### src/rtl/clk_div_pkg.sv
// Shared definitions for the fractional clock divider.
// Contents:
//   CNT_W_DEF   default width of the integer divisor field
//   H_MIN       shortest output period in sys_clk half-cycles (divide-by-1)
//   HC_EXTRA    extra bits the half-cycle counter needs beyond the divisor width
//   HC_W_DEF    half-cycle counter width for the default divisor width
//   run_state_e divider core mode: idle (output parked low) or running
package clk_div_pkg;

  localparam int CNT_W_DEF = 8;
  localparam int H_MIN     = 2;
  localparam int HC_EXTRA  = 2;
  localparam int HC_W_DEF  = CNT_W_DEF + HC_EXTRA;

  typedef enum logic {
    ST_IDLE = 1'b0,
    ST_RUN  = 1'b1
  } run_state_e;

endpackage

### src/rtl/clk_div_rst_sync.sv
// Two-stage reset synchroniser: asserts asynchronously with sys_rst_n and
// releases on the second sys_clk posedge after sys_rst_n rises.
// Ports:
//   sys_clk       system clock
//   sys_rst_n     raw asynchronous active-low reset
//   rst_sync_n_o  reset for the divider core, release aligned to sys_clk
module clk_div_rst_sync (
  input  logic sys_clk,
  input  logic sys_rst_n,
  output logic rst_sync_n_o
);

  logic [1:0] sync_q;

  always_ff @(posedge sys_clk or negedge sys_rst_n) begin
    if (!sys_rst_n) begin
      sync_q <= 2'b00;
    end else begin
      sync_q <= {sync_q[0], 1'b1};
    end
  end

  assign rst_sync_n_o = sync_q[1];

endmodule

### src/rtl/clk_div_frac.sv
// Fractional clock divider with half-cycle resolution.
// The output period is H = 2*div_int + div_half sys_clk half-cycles; clk_out
// is high for ceil(H/2) half-cycles and low for floor(H/2).
// Ports:
//   sys_clk      system clock (both edges used)
//   sys_rst_n    asynchronous active-low reset
//   en           output enable; dropping it finishes the current period
//   div_int      integer part of the divide ratio (0 is illegal -> H=2)
//   div_half     adds half a sys_clk cycle to the period
//   cfg_load     one-cycle pulse capturing div_int/div_half into the shadow
//   clk_out      divided clock
//   div_tick     one-cycle pulse per output period
//   cfg_pending  shadow configuration waiting for the next period boundary
//   cfg_err      sticky flag, set when div_int=0 is captured
//
// Output construction: each sys_clk cycle is two half-cycle slots. The
// posedge logic decides the level of both slots. p_q (posedge flop) and n_q
// (negedge flop) are combined with XOR; only one of them can change at any
// clock edge, so clk_out cannot glitch and never pulses shorter than a slot.
module clk_div_frac
  import clk_div_pkg::*;
#(
  parameter int CNT_W    = CNT_W_DEF,
  parameter int DEF_INT  = 1,
  parameter int DEF_HALF = 1
) (
  input  logic             sys_clk,
  input  logic             sys_rst_n,
  input  logic             en,
  input  logic [CNT_W-1:0] div_int,
  input  logic             div_half,
  input  logic             cfg_load,
  output logic             clk_out,
  output logic             div_tick,
  output logic             cfg_pending,
  output logic             cfg_err
);

  localparam int HC_W = CNT_W + HC_EXTRA;

  // Substitute configuration for an illegal div_int of zero.
  localparam logic [CNT_W-1:0] SUB_INT  = CNT_W'(H_MIN / 2);
  localparam logic             SUB_HALF = 1'(H_MIN % 2);
  localparam logic [CNT_W-1:0] RST_INT  = (DEF_INT == 0) ? SUB_INT : CNT_W'(DEF_INT);
  localparam logic             RST_HALF = (DEF_INT == 0) ? SUB_HALF : 1'(DEF_HALF);

  function automatic logic [HC_W-1:0] period_of(input logic [CNT_W-1:0] i,
                                                input logic             h);
    return {1'b0, i, 1'b0} + HC_W'(h);
  endfunction

  // Number of high slots in a period of h slots: ceil(h/2).
  function automatic logic [HC_W-1:0] hi_len(input logic [HC_W-1:0] h);
    return (h + HC_W'(1)) >> 1;
  endfunction

  logic rst_core_n;

  clk_div_rst_sync u_rst_sync (
    .sys_clk      (sys_clk),
    .sys_rst_n    (sys_rst_n),
    .rst_sync_n_o (rst_core_n)
  );

  run_state_e       state_q, state_d;
  logic [HC_W-1:0]  pos_q, pos_d;
  logic [CNT_W-1:0] act_int_q, act_int_d, shd_int_q;
  logic             act_half_q, act_half_d, shd_half_q;
  logic             pend_q, pend_d, err_q;
  logic             p_q, p_d, n_q;
  logic             d_odd_q, d_odd_d;
  logic             odd_start_q, odd_start_d;
  logic             tick_q, tick_d;

  logic [HC_W-1:0]  h_act, h_shd, h_e, h_o, pos_e, pos_o, pos_n;
  logic             bnd_e, stop_odd, apply, d_even;

  assign h_act = period_of(act_int_q, act_half_q);
  assign h_shd = period_of(shd_int_q, shd_half_q);

  // Shadow capture. The illegal zero divisor is replaced so the output keeps
  // running at divide-by-1.
  // NOTE: the shadow is configuration state, not bulk storage, so it gets a
  // defined reset value like every other control register.
  always_ff @(posedge sys_clk or negedge rst_core_n) begin
    if (!rst_core_n) begin
      shd_int_q  <= RST_INT;
      shd_half_q <= RST_HALF;
      err_q      <= 1'b0;
    end else if (cfg_load) begin
      if (div_int == '0) begin
        shd_int_q  <= SUB_INT;
        shd_half_q <= SUB_HALF;
        err_q      <= 1'b1;
      end else begin
        shd_int_q  <= div_int;
        shd_half_q <= div_half;
      end
    end
  end

  // Per-cycle schedule. pos_q is the position, within the current period,
  // of this cycle's posedge slot; the negedge slot is pos+1. A period may
  // therefore start on either slot, and a pending shadow is applied exactly
  // when a period starts.
  // NOTE: every combinational output gets a default first so no path leaves
  // a signal unassigned (which would infer a latch).
  always_comb begin
    state_d     = state_q;
    pos_d       = pos_q;
    act_int_d   = act_int_q;
    act_half_d  = act_half_q;
    apply       = 1'b0;
    d_even      = 1'b0;
    d_odd_d     = 1'b0;
    odd_start_d = 1'b0;
    tick_d      = odd_start_q;   // a rise on the previous negedge ticks now
    h_e         = h_act;
    h_o         = h_act;
    pos_e       = pos_q;
    pos_o       = '0;
    pos_n       = '0;
    stop_odd    = 1'b0;
    bnd_e       = (state_q == ST_IDLE) || (pos_q == '0);

    if (bnd_e && !en) begin
      state_d = ST_IDLE;
      pos_d   = '0;
    end else begin
      if (bnd_e) begin
        pos_e  = '0;
        tick_d = 1'b1;
        if (pend_q) begin
          apply      = 1'b1;
          act_int_d  = shd_int_q;
          act_half_d = shd_half_q;
          h_e        = h_shd;
        end
      end
      d_even = (pos_e < hi_len(h_e));
      pos_o  = pos_e + 1'b1;
      h_o    = h_e;

      // Period ends after the posedge slot: next period starts on negedge.
      if (pos_o == h_e) begin
        if (en) begin
          odd_start_d = 1'b1;
          pos_o       = '0;
          if (pend_q) begin
            apply      = 1'b1;
            act_int_d  = shd_int_q;
            act_half_d = shd_half_q;
            h_o        = h_shd;
          end
        end else begin
          stop_odd = 1'b1;
        end
      end

      if (stop_odd) begin
        state_d = ST_IDLE;
        pos_d   = '0;
      end else begin
        d_odd_d = (pos_o < hi_len(h_o));
        pos_n   = pos_o + 1'b1;
        pos_d   = (pos_n == h_o) ? '0 : pos_n;
        state_d = ST_RUN;
      end
    end

    // A load coinciding with a boundary keeps pending set for the new value.
    pend_d = cfg_load ? 1'b1 : (apply ? 1'b0 : pend_q);
    p_d    = d_even ^ n_q;
  end

  // NOTE: sequential state uses non-blocking assignments so every flop
  // samples the pre-edge value of every other flop.
  always_ff @(posedge sys_clk or negedge rst_core_n) begin
    if (!rst_core_n) begin
      state_q     <= ST_IDLE;
      pos_q       <= '0;
      act_int_q   <= RST_INT;
      act_half_q  <= RST_HALF;
      pend_q      <= 1'b0;
      p_q         <= 1'b0;
      d_odd_q     <= 1'b0;
      odd_start_q <= 1'b0;
      tick_q      <= 1'b0;
    end else begin
      state_q     <= state_d;
      pos_q       <= pos_d;
      act_int_q   <= act_int_d;
      act_half_q  <= act_half_d;
      pend_q      <= pend_d;
      p_q         <= p_d;
      d_odd_q     <= d_odd_d;
      odd_start_q <= odd_start_d;
      tick_q      <= tick_d;
    end
  end

  // Negedge half: chosen so that p_q ^ n_q equals the planned level of the
  // second slot of the cycle.
  always_ff @(negedge sys_clk or negedge rst_core_n) begin
    if (!rst_core_n) begin
      n_q <= 1'b0;
    end else begin
      n_q <= d_odd_q ^ p_q;
    end
  end

  assign clk_out     = p_q ^ n_q;
  assign div_tick    = tick_q;
  assign cfg_pending = pend_q;
  assign cfg_err     = err_q;

endmodule

### config.mk
export PLATFORM = asap7
export DESIGN_NAME = clk_div_frac
export DESIGN_NICKNAME = d
export VERILOG_FILES = /design/src/rtl/clk_div_pkg.sv /design/src/rtl/clk_div_rst_sync.sv /design/src/rtl/clk_div_frac.sv
export SDC_FILE = /design/constraint.sdc
export NUM_CORES = 1
export LEC_CHECK = 0
export ABC_AREA = 1
export ABC_CLOCK_PERIOD_IN_PS = 460
export BUFFER_PORTS_ARGS = -buffer_cell BUFx2_ASAP7_75t_R
export CAP_MARGIN = 10
export CORE_UTILIZATION = 64
export CORNER = BC
export DETAILED_ROUTE_END_ITERATION = 7
export GPL_ROUTABILITY_DRIVEN = 1
export PLACE_DENSITY = 0.82
export RECOVER_POWER = 100
export SETUP_SLACK_MARGIN = 10.0
export SLEW_MARGIN = 20
export SYNTH_ARGS = -nofsm -noshare
export SYNTH_HDL_FRONTEND = slang
export SYNTH_SLANG_ARGS = --single-unit
### constraint.sdc
# times in ps, capacitances in fF
create_clock -name sys_clk -period 460 [get_ports sys_clk]
set_clock_uncertainty 10 [all_clocks]
set_input_delay 138 -clock sys_clk [delete_from_list [all_inputs] [get_ports sys_clk]]
set_output_delay 138 -clock sys_clk [all_outputs]
set_load 0.5 [all_outputs]
After elaboration in Yosys (flattened, before gate mapping)
Cells that the tools add are included.
Cells by class
  $lt $le $gt $ge: 2
  mux-type cells: 48
  bitwise gates (word level): 4
  equality and inequality tests: 2
  reductions and logical operators: 7
  add/subtract/negate cells: 6
Operator list (number)
  10-bit 2-to-1 mux: 15
  8-bit 2-to-1 mux: 6
  10-bit by 1-bit adder with 10-bit output, second input constant: 4
  1-bit 2-to-1 mux: 27
  9-bit by 1-bit adder with 10-bit output: 2
  10-bit == test: 2
  10-bit by 9-bit less-than comparator with 1-bit output: 2
  10-bit logical NOT: 1
  8-bit logical NOT: 1
  1-bit XOR: 3
  2-bit AND reduction: 1
  2-bit nonzero test: 1
  1-bit logical AND: 1
  1-bit logical NOT: 1
  1-bit logical OR: 1
  1-bit NOT: 1
Storage, ports and cells
  output and inout port bits: 4
  register bits: 38
  input bits: 13
  word-level logic and storage cells: 83

Logic depth before layout (Yosys ltp)
Gate-level depths: netlist of run 1.
  depth after elaboration: 13
  mapped depth: 24
  mapped depth without buffers: 23

Hierarchy
From an unflattened synthesis of run 1, not the netlist that was laid out.
Second synthesis, totals
  cells, all modules: 609
  area, all modules: 73.775 um2
Modules (own cells, without submodules)
  clk_div_frac: instances 1, cells an instance 604, seq. area each 13.647 um2, area an instance 72.827 um2
  clk_div_rst_sync: instances 1, cells an instance 5, seq. area each 0.758 um2, area an instance 0.948 um2

==> flow_metrics.py, run 1 <==
metrics = {
    "pwr": {
        "power_density_mw_per_mm2": 25700,
        "swShare_pct": 57.1,
        "pwr-share-clk_pct": 3.1,
        "seqPwrFrac_pct": 9.4,
        "fin_total_pwr_mw": 2.17,
        "combPwrFrac_pct": 87.5,
        "ir_drop_v": 0.0103,
        "intPower_uw": 929,
        "power_switching_mw": 1.24,
        "leakage_nw": 49.9,
    },
    "clocking": {
        "cts_num_sinks": 38,
        "cts_max_path_buffers": 2,
        "cts_tree": "done",
        "cts_buffers": 5,
        "clk_latency_ps": 50,
        "h-tree-depth": 2,
        "root_buffer": "BUFx2",
        "clk_pin_slew_ps": 31,
        "cts_hold_buf": 0,
    },
    "route": {
        "wl_per_cell_microns": 2.15,
        "vias_per_cell": 7.29,
        "drt_first_pass_iters": 4,
        "ant_nets": 0,
        "first_iter_violations": 77,
        "wl_microns": 1720,
        "drcViolationCount": 0,
        "routed-via-count": 5838,
    },
    "synthesis": {
        "yosys_warnings": 1,
        "ys_types": 40,
        "syn_inst": 598,
        "yosysSeqAreaShare_pct": 20.2,
        "synth_comb_area_leader": "simple AND/OR/NAND/NOR gates",
        "synthesis.area_sq_um": 71.3,
        "yosys.area_share.simple_pct": 39.0,
        "ys_ff_latch": 38,
        "avgSynthCellArea_sq_um": 0.119,
        "yosys.area_share.adder_pct": 0.184,
        "synth-compound-area-share_pct": 26.7,
        "async_flop_share_pct": 100,
        "synth-xor-area-share_pct": 6.34,
        "synth_top_flop_cell": "DFFASRHQNx1",
    },
    "sta": {
        "fin_setup_tns_ps": -145,
        "slew_violations": 0,
        "setup_ws_ps": -50.9,
        "timing.hold.ws_ps": 21.9,
        "relSlewSlack_pct": 62.4,
        "hold_viol_final": 0,
        "rsz0062_at_grt": "yes",
        "setup_viol": 11,
        "worst_pin_slew_ps": 120,
    },
    "cells_and_area": {
        "mostFrequentLayoutCell": "NAND2x1",
        "drive_gt1_share_pct": 28.6,
        "finalNetCount": 737,
        "layout_common_cells": "NAND2x1, NOR2x1, INVx1, AOI21x1, BUFx3",
        "n_fill_cell": 518,
        "diodes": 0,
        "area_growth_pct": 18.3,
    },
    "floorplanning": {
        "coreArea_sq_um": 108,
        "ioPinCount": 17,
        "start_util_pct": 66.0,
        "dieHeight_microns": 12.6,
        "dieArea_sq_um": 158,
        "die_x_microns": 12.6,
        "num_rows": 38,
    },
    "worst_setup_path": {
        "crit_path_end_kind": "output port",
        "crit_required_ps": 312,
        "cp_max_fo": 2,
        "critPathLaunchType": "flip-flop",
        "r2r_setup_slack_ps": -14,
        "crit_type": "flip-flop to output port",
        "r2r-start": "pos_q[2]",
        "rr_endpoint": "pos_q[1]",
        "worst_r2r_path_depth": 23,
        "crit_arrival_ps": 363,
    },
    "worst_hold_path": {
        "min_path_cells": 1,
        "hold_class": "flip-flop to flip-flop",
        "hold_end": "u_rst_sync.sync_q[1]",
        "min_from": "u_rst_sync.sync_q[0]",
    },
    "placed_design": {
        "gp_congestion": 0.619,
        "dpl.hpwl_microns": 1250,
        "portBuffers": 16,
        "post-place-ws_ps": -0.474,
    },
    "run": {
        "max-cap-violations": 0,
    },
    "global_routing": {
        "grt_max_degree": 36,
        "grt_usage_pct": 11.9,
        "grt-ovfl-total": 0,
        "grt_pass1_wl_microns": 2450,
        "first_global_vias": 4987,
    },
    "outcome": {
        "violations": "negative setup slack",
        "status": "finished with violations",
    },
}
-- worst max-delay path, cell delays in order, from the launching register on --
cell and delay (ps):
DFFASRHQNx1 45, XOR2x2 27, BUFx3 11
-- registers in the layout (all words and copies together), names as in the netlist --
register	count
act_half_q	1
act_int_q	8
cfg_err	1
cfg_pending	1
d_odd_q	1
div_tick	1
n_q	1
odd_start_q	1
p_q	1
pos_q	10
shd_half_q	1
shd_int_q	8
state_q	1
u_rst_sync.sync_q	2
-- cells by family after synthesis --
family                     count (synthesis)
AOI/OAI and AO/OA                        172
xor gates and xnor gates                  28
adders and majority gates                  1
buffers and inverters                     96
DFF                                       38
other                                      1
and+or+nand+nor                          262
-- per-stage QoR --
stage               utilization (%)  cells  area [sq um]
global route                   78.1    801          84.4
finish                         78.1    801          84.4
floorplan                         -    636          73.0
CTS                            72.7    748          78.6
global placement               70.8    731          76.5
detailed placement             70.8    731          76.5
-- how the worst max path moves through the flow --
stage,start,end,slack (ps)
floorplan,n_q,clk_out,14
global placement,n_q,clk_out,2
detailed placement,pos_q[0],pos_q[6],-0.5
CTS,n_q,clk_out,-52
global route,n_q,clk_out,-58
finish,n_q,clk_out,-51
-- cell usage after synthesis (all sizes together), types with 2 or more instances --
| cell type | instances | share of area (%) |
|---|---|---|
| OAI21 | 55 | 9.0 |
| NOR3 | 19 | 4.5 |
| XOR2 | 23 | 5.2 |
| AOI22 | 2 | 0.41 |
| OR4 | 3 | 0.43 |
| OR2 | 2 | 0.25 |
| DFFASRHQN | 38 | 20 |
| INV | 77 | 4.9 |
| AO21 | 35 | 4.3 |
| OA21 | 11 | 1.6 |
| AND3 | 17 | 2.1 |
| NOR2 | 94 | 12 |
| NAND3 | 26 | 6.0 |
| AND2 | 9 | 1.2 |
| AOI21 | 65 | 11 |
| NAND2 | 88 | 12 |
| BUF | 19 | 2.6 |
| XNOR2 | 5 | 1.1 |
-- layer usage --
| layer | vias up | global-route usage [%] | routed length [microns] | part of all wire (%) |
|---|---|---|---|---|
| M3 | 450 | 25.2 | 918 | 53 |
| M2 | 3193 | 27.7 | 571 | 33 |
| M4 | 39 | 1.95 | 197 | 11 |
| M5 | 0 | 2.62 | 32 | 1.9 |
| M1 | 2156 | - | - | - |
| M6 | 0 | 0 | 0 | 0 |
| M7 | - | 0 | 0 | 0 |
-- cell type report --
cell class	instances	area [sq um]	area share, %
inverters	76	3.54	4.20
clock buffers	5	0.365	0.432
tie cells	39	1.71	2.02
well taps	76	2.22	2.63
clock inverters	4	0.262	0.311
flip-flops and latches	38	14.4	17.1
repair buffers	98	8.63	10.2
multi-input cells	465	53.2	63.1
-- power by group through the flow --
| stage | clock [mW] | sequential (mW) | combinational [mW] |
|---|---|---|---|
| CTS | 0.0668 | 0.205 | 1.67 |
| detailed placement | 0.00119 | 0.213 | 1.63 |
| global route | 0.0720 | 0.205 | 1.95 |
| global placement | 0.00119 | 0.212 | 1.61 |
| finish | 0.0679 | 0.203 | 1.90 |
| floorplan | 0.00119 | 0.209 | 1.47 |
-- what timing repair did --
| item | in CTS | in global routing |
|---|---|---|
| gates cloned | 0 | 3 |
| endpoints found under the hold margin | 0 | 0 |
| resized for setup | 8 | 33 |
| setup buffers | 9 | 50 |
| endpoints found under the setup margin | 11 | 11 |
| pin swaps | 2 | 44 |
(Power assumes the default switching activity.)
==> run 2, diff against run 1 <==
--- a/config.mk
+++ b/config.mk
@@ -7,7 +7,7 @@
 export LEC_CHECK = 0
 export ABC_AREA = 1
 export ABC_CLOCK_PERIOD_IN_PS = 460
-export BUFFER_PORTS_ARGS = -buffer_cell BUFx2_ASAP7_75t_R
+export BUFFER_PORTS_ARGS = -buffer_cell BUFx4_ASAP7_75t_R
 export CAP_MARGIN = 10
 export CORE_UTILIZATION = 64
 export CORNER = BC
@@ -16,7 +16,7 @@
 export PLACE_DENSITY = 0.82
 export RECOVER_POWER = 100
 export SETUP_SLACK_MARGIN = 10.0
-export SLEW_MARGIN = 20
+export SLEW_MARGIN = 5
 export SYNTH_ARGS = -nofsm -noshare
 export SYNTH_HDL_FRONTEND = slang
 export SYNTH_SLANG_ARGS = --single-unit
==> run 2 against run 1 <==
  * Largest power group unchanged
  * Highest routed layer unchanged
  * Power decreased by 6.5%
  * Via count decreased by 5.7%
  * Worst hold slack improved by 0.58 ps
  * The flow still finishes with violations (negative setup slack)
  * Sequential power about the same
  * Non-clock buffer count decreased by 33
  * First-iteration DRC count increased by 26%
  * Register-to-register slack got worse by 17 ps
==> flow_metrics.py, run 2 (synthesis gave the netlist of run 1 again) <==
metrics = {
    "outcome": {
        "status": "finished with violations",
        "violations": "negative setup slack",
    },
    "clocking": {
        "cts_buffers": 5,
        "cts_num_sinks": 38,
        "cts_tree": "done",
        "clk_pin_slew_ps": 31,
        "cts_hold_buf": 0,
        "cts_max_path_buffers": 2,
        "clk_latency_ps": 49,
        "root_buffer": "BUFx2",
        "h-tree-depth": 2,
    },
    "floorplanning": {
        "coreArea_sq_um": 108,
        "dieHeight_microns": 12.6,
        "start_util_pct": 66.0,
        "num_rows": 38,
        "ioPinCount": 17,
        "die_x_microns": 12.6,
        "dieArea_sq_um": 158,
    },
    "sta": {
        "fin_setup_tns_ps": -344,
        "relSlewSlack_pct": 60.2,
        "rsz0062_at_grt": "yes",
        "worst_pin_slew_ps": 127,
        "setup_ws_ps": -49.6,
        "setup_viol": 11,
        "slew_violations": 0,
        "hold_viol_final": 0,
        "timing.hold.ws_ps": 22.5,
    },
    "pwr": {
        "ir_drop_v": 0.00948,
        "power_density_mw_per_mm2": 25200,
        "leakage_nw": 45.2,
    },
    "cells_and_area": {
        "regMostFlops": "pos_q",
        "finalNetCount": 702,
        "largest_registers": "pos_q: 10 flops, act_int_q: 8 flops, shd_int_q: 8 flops",
        "area_growth_pct": 12.7,
        "final_area_sq_um": 80.4,
        "diodes": 0,
        "layout_common_cells": "NAND2x1, NOR2x1, INVx1, AOI21x1, OAI21x1",
        "drive_gt1_share_pct": 22.8,
        "mostFrequentLayoutCell": "NAND2x1",
        "largest_reg_flops": 10,
    },
    "worst_setup_path": {
        "r2r-start": "pos_q[0]",
        "critPathLaunchType": "flip-flop",
        "cp-startpoint": "n_q",
        "crit_path_end_kind": "output port",
        "crit_arrival_ps": 362,
        "crit_required_ps": 312,
        "cp_max_fo": 2,
        "crit_type": "flip-flop to output port",
    },
    "route": {
        "wl_m3_microns": 803,
        "first_iter_violations": 97,
        "wl_per_cell_microns": 1.99,
        "drt-m2-wl_microns": 541,
        "wl_m4_microns": 156,
        "ant_nets": 0,
        "drcViolationCount": 0,
        "vias_per_cell": 7.18,
        "wl_microns": 1530,
        "routed-via-count": 5503,
        "drt_first_pass_iters": 2,
    },
    "global_routing": {
        "grt-ovfl-total": 0,
        "grt_pass1_wl_microns": 2400,
        "grt_max_degree": 36,
        "grt_usage_pct": 11.5,
        "first_global_vias": 4920,
    },
    "worst_hold_path": {
        "hold_class": "flip-flop to flip-flop",
        "min_from": "u_rst_sync.sync_q[0]",
    },
    "placed_design": {
        "portBuffers": 16,
        "dpl-instance-area_sq_um": 76.9,
        "gp_congestion": 0.594,
        "dpl.hpwl_microns": 1230,
    },
    "run": {
        "max-cap-violations": 0,
    },
}
run 2: changes by cell type in the layout (fill, tap and decap cells not counted), sizes merged:
cell and change:
BUF -32, INV -1, NOR2 -2
run 2: layout make-up:
| class | count | area [sq um] |
|---|---|---|
| Timing Repair Buffer | 65 | 6.02 |
| Tie cell | 39 | 1.71 |
| Clock inverter | 3 | 0.190 |
| Tap cell | 76 | 2.22 |
| Inverter | 76 | 3.47 |
| Multi-Input combinational cell | 463 | 51.8 |
| Fill cell | 572 | 27.7 |
| Clock buffer | 6 | 0.539 |
| Sequential cell | 38 | 14.4 |
run 2: power breakdown:
part	switching, mW	total (mW)	internal (mW)
clock	0.0474	0.0749	0.0276
sequential	0.0338	0.203	0.169
combinational	1.07	1.75	0.675
total	1.15	2.03	0.872
run 2: critical path, stage by stage (launching register included):
cell	delay [ps]
DFFASRHQNx1	43
XOR2x2	28
BUFx6f	11
run 2: path summary, 6_finish.rpt:
kind | cells past startpoint | endpoint | slack [ps]
max in group asynchronous | 1 | n_q | 181
worst max-delay path | 2 | clk_out | -50
worst min-delay path | 1 | u_rst_sync.sync_q[1] | 22
worst min register to register | 1 | u_rst_sync.sync_q[1] | 22
worst max register to register | 22 | pos_q[4] | -31
min in group asynchronous | 2 | d_odd_q | 64
run 2: metrics by stage:
step / total power, mW / setup WS (ps) / utilization (%) / instances
3_5_place_dp: 1.84 / -1.53 / 71.2 / 729
6_report: 2.03 / -49.6 / 74.4 / 766
4_1_cts: 1.93 / -50.9 / 72.1 / 740
2_1_floorplan: 1.68 / 14.0 / - / 636
5_1_grt: 2.10 / -54.3 / 74.4 / 766
3_3_place_gp: 1.82 / -1.45 / 71.2 / 729
run 2: timing repair:
item	4_1_cts	5_1_grt
resized for setup	4	14
gates cloned	0	0
pin swaps	2	8
setup endpoints to repair	11	11
setup buffers	3	26
run 2: routing by layer:
layer  up-vias  track usage, %  share of wire (%)
M7           -               0                  0
M6           0               0                  0
M5           0            1.60                1.7
M4          23            2.07                 10
M3         354            24.7                 53
M2        3036            27.2                 35
M1        2090               -                  -
==> run 3, diff against run 2 <==
--- a/config.mk
+++ b/config.mk
@@ -7,15 +7,17 @@
 export LEC_CHECK = 0
 export ABC_AREA = 1
 export ABC_CLOCK_PERIOD_IN_PS = 460
-export BUFFER_PORTS_ARGS = -buffer_cell BUFx4_ASAP7_75t_R
 export CAP_MARGIN = 10
-export CORE_UTILIZATION = 64
+export CORE_MARGIN = 2
+export CORE_UTILIZATION = 65
 export CORNER = BC
 export DETAILED_ROUTE_END_ITERATION = 7
+export DONT_BUFFER_PORTS = 1
 export GPL_ROUTABILITY_DRIVEN = 1
 export PLACE_DENSITY = 0.82
 export RECOVER_POWER = 100
 export SETUP_SLACK_MARGIN = 10.0
+export SKIP_LAST_GASP = 1
 export SLEW_MARGIN = 5
 export SYNTH_ARGS = -nofsm -noshare
 export SYNTH_HDL_FRONTEND = slang
==> run 3 against run 2 <==
  * Non-clock buffer count up 4
  * Clock power is essentially flat
  * Power increased by 4.1%
  * Critical path type unchanged
  * Cell count increased by 0.78%
  * Critical endpoint unchanged
  * Largest cell class unchanged
  * Critical path depth is 1 lower
  * The run still ends with negative setup slack unresolved
  * Worst setup slack better by 11 ps
==> flow_metrics.py, run 3 (synthesis gave the netlist of run 1 again) <==
metrics = {
    "outcome": {
        "status": "finished with violations",
        "violations": "negative setup slack",
    },
    "global_routing": {
        "grt_max_degree": 36,
        "first_global_vias": 4836,
        "grt_usage_pct": 8.56,
        "grt-ovfl-total": 0,
        "grt_pass1_wl_microns": 2370,
    },
    "worst_setup_path": {
        "crit_path_end_kind": "output port",
        "crit_required_ps": 312,
        "crit_type": "flip-flop to output port",
        "critPathMaxStageDelay_ps": 45,
        "slowest_stage": "DFFASRHQNx1",
        "cp_max_fo": 2,
        "crit_buf_inv": 0,
        "cp_top_family": "flip-flops",
        "crit_chain": "XOR2x2",
        "critPathLaunchType": "flip-flop",
        "crit_arrival_ps": 351,
        "r2r_setup_slack_ps": -13,
    },
    "sta": {
        "setup_viol": 11,
        "worst_pin_slew_ps": 139,
        "fin_setup_tns_ps": -127,
        "slew_violations": 0,
        "relSlewSlack_pct": 56.6,
        "rsz0062_at_grt": "yes",
        "setup_ws_ps": -38.9,
        "timing.hold.ws_ps": 22.4,
        "hold_viol_final": 0,
    },
    "pwr": {
        "fin_total_pwr_mw": 2.11,
        "leakage_nw": 47.7,
        "ir_drop_v": 0.00969,
        "power_density_mw_per_mm2": 25700,
    },
    "clocking": {
        "clk_pin_slew_ps": 28,
        "cts_num_sinks": 38,
        "h-tree-depth": 2,
        "cts_max_path_buffers": 2,
        "clk_latency_ps": 48,
        "root_buffer": "BUFx2",
        "cts_tree": "done",
        "cts_buffers": 5,
    },
    "cells_and_area": {
        "regMostFlops": "pos_q",
        "largest_reg_flops": 10,
        "drive_gt1_share_pct": 24.4,
        "multi_input_area_sq_um": 52.8,
        "largest_registers": "pos_q: 10 flops, act_int_q: 8 flops, shd_int_q: 8 flops",
        "area_growth_pct": 14.9,
        "finalNetCount": 708,
        "regArea_sq_um": 14.4,
        "mostFrequentLayoutCell": "NAND2x1",
        "n_fill_cell": 492,
        "diodes": 0,
        "layout_common_cells": "NAND2x1, NOR2x1, INVx1, AOI21x1, OAI21x1",
        "finalCoreUtilization_pct": 76.7,
    },
    "placed_design": {
        "dpl.hpwl_microns": 1210,
        "portBuffers": 0,
        "gp_congestion": 0.622,
    },
    "run": {
        "max-cap-violations": 0,
    },
    "route": {
        "drcViolationCount": 0,
        "routed-via-count": 5648,
        "ant_nets": 0,
        "wl_microns": 1640,
        "vias_per_cell": 7.32,
        "wl_per_cell_microns": 2.13,
        "drt_first_pass_iters": 4,
        "first_iter_violations": 120,
    },
    "floorplanning": {
        "ioPinCount": 17,
        "dieHeight_microns": 14.5,
        "num_rows": 38,
        "dieArea_sq_um": 210,
        "coreArea_sq_um": 107,
        "start_util_pct": 66.7,
        "die_x_microns": 14.5,
    },
    "worst_hold_path": {
        "hold_class": "flip-flop to flip-flop",
    },
}
run 3: final timing paths:
path | cells after the start | end | from
worst max-delay path | 1 | clk_out | n_q
worst min-delay path | 1 | u_rst_sync.sync_q[1] | u_rst_sync.sync_q[0]
worst max register to register | 17 | pos_q[1] | cfg_pending
worst min register to register | 1 | u_rst_sync.sync_q[1] | u_rst_sync.sync_q[0]
max in group asynchronous | 1 | n_q | u_rst_sync.sync_q[1]
min in group asynchronous | 2 | d_odd_q | u_rst_sync.sync_q[1]
run 3: what timing repair did:
item                                    4_1_cts  5_1_grt
endpoints found under the setup margin       11       12
pin swaps                                     1       27
setup buffers                                 4       46
hold buffers                                  0        0
resized for setup                             8       23
cloned                                        0        3
run 3: cell type report:
cell class                      instances  share of cell area (%)
Multi-Input combinational cell        465                    64.4
Sequential cell                        38                    17.6
Timing Repair Buffer                   69                    8.09
Inverter                               76                    4.25
Tap cell                               76                    2.70
Tie cell                               39                    2.08
Clock buffer                            6                   0.658
Clock inverter                          3                   0.231
run 3: per-stage QoR:
step	setup WS, ps	cell area, sq um	std cells
after floorplan	14.0	73.0	636
after detailed placement	-5.21	75.1	711
after global routing	-45.8	82.0	772
final	-38.9	82.0	772
after CTS	-43.4	76.8	723
after global placement	1.36	75.1	711
run 3: where the power goes:
group	switching [mW]	internal, mW	total [mW]	leakage (nW)
Clock	0.0476	0.0276	0.0752	0.484
Sequential	0.0338	0.169	0.203	4.40
Combinational	1.12	0.709	1.83	42.8
Total	1.20	0.905	2.11	47.7
run 3: layer usage:
| metal | track usage (%) | up-vias | wire, microns | share of wire [%] |
|---|---|---|---|---|
| M1 | - | 2102 | - | - |
| M2 | 19.1 | 3082 | 528 | 32 |
| M3 | 18.0 | 433 | 849 | 52 |
| M4 | 2.30 | 31 | 227 | 14 |
| M5 | 1.95 | 0 | 36 | 2.2 |
| M6 | 0 | 0 | 0 | 0 |
| M7 | 0 | - | 0 | 0 |
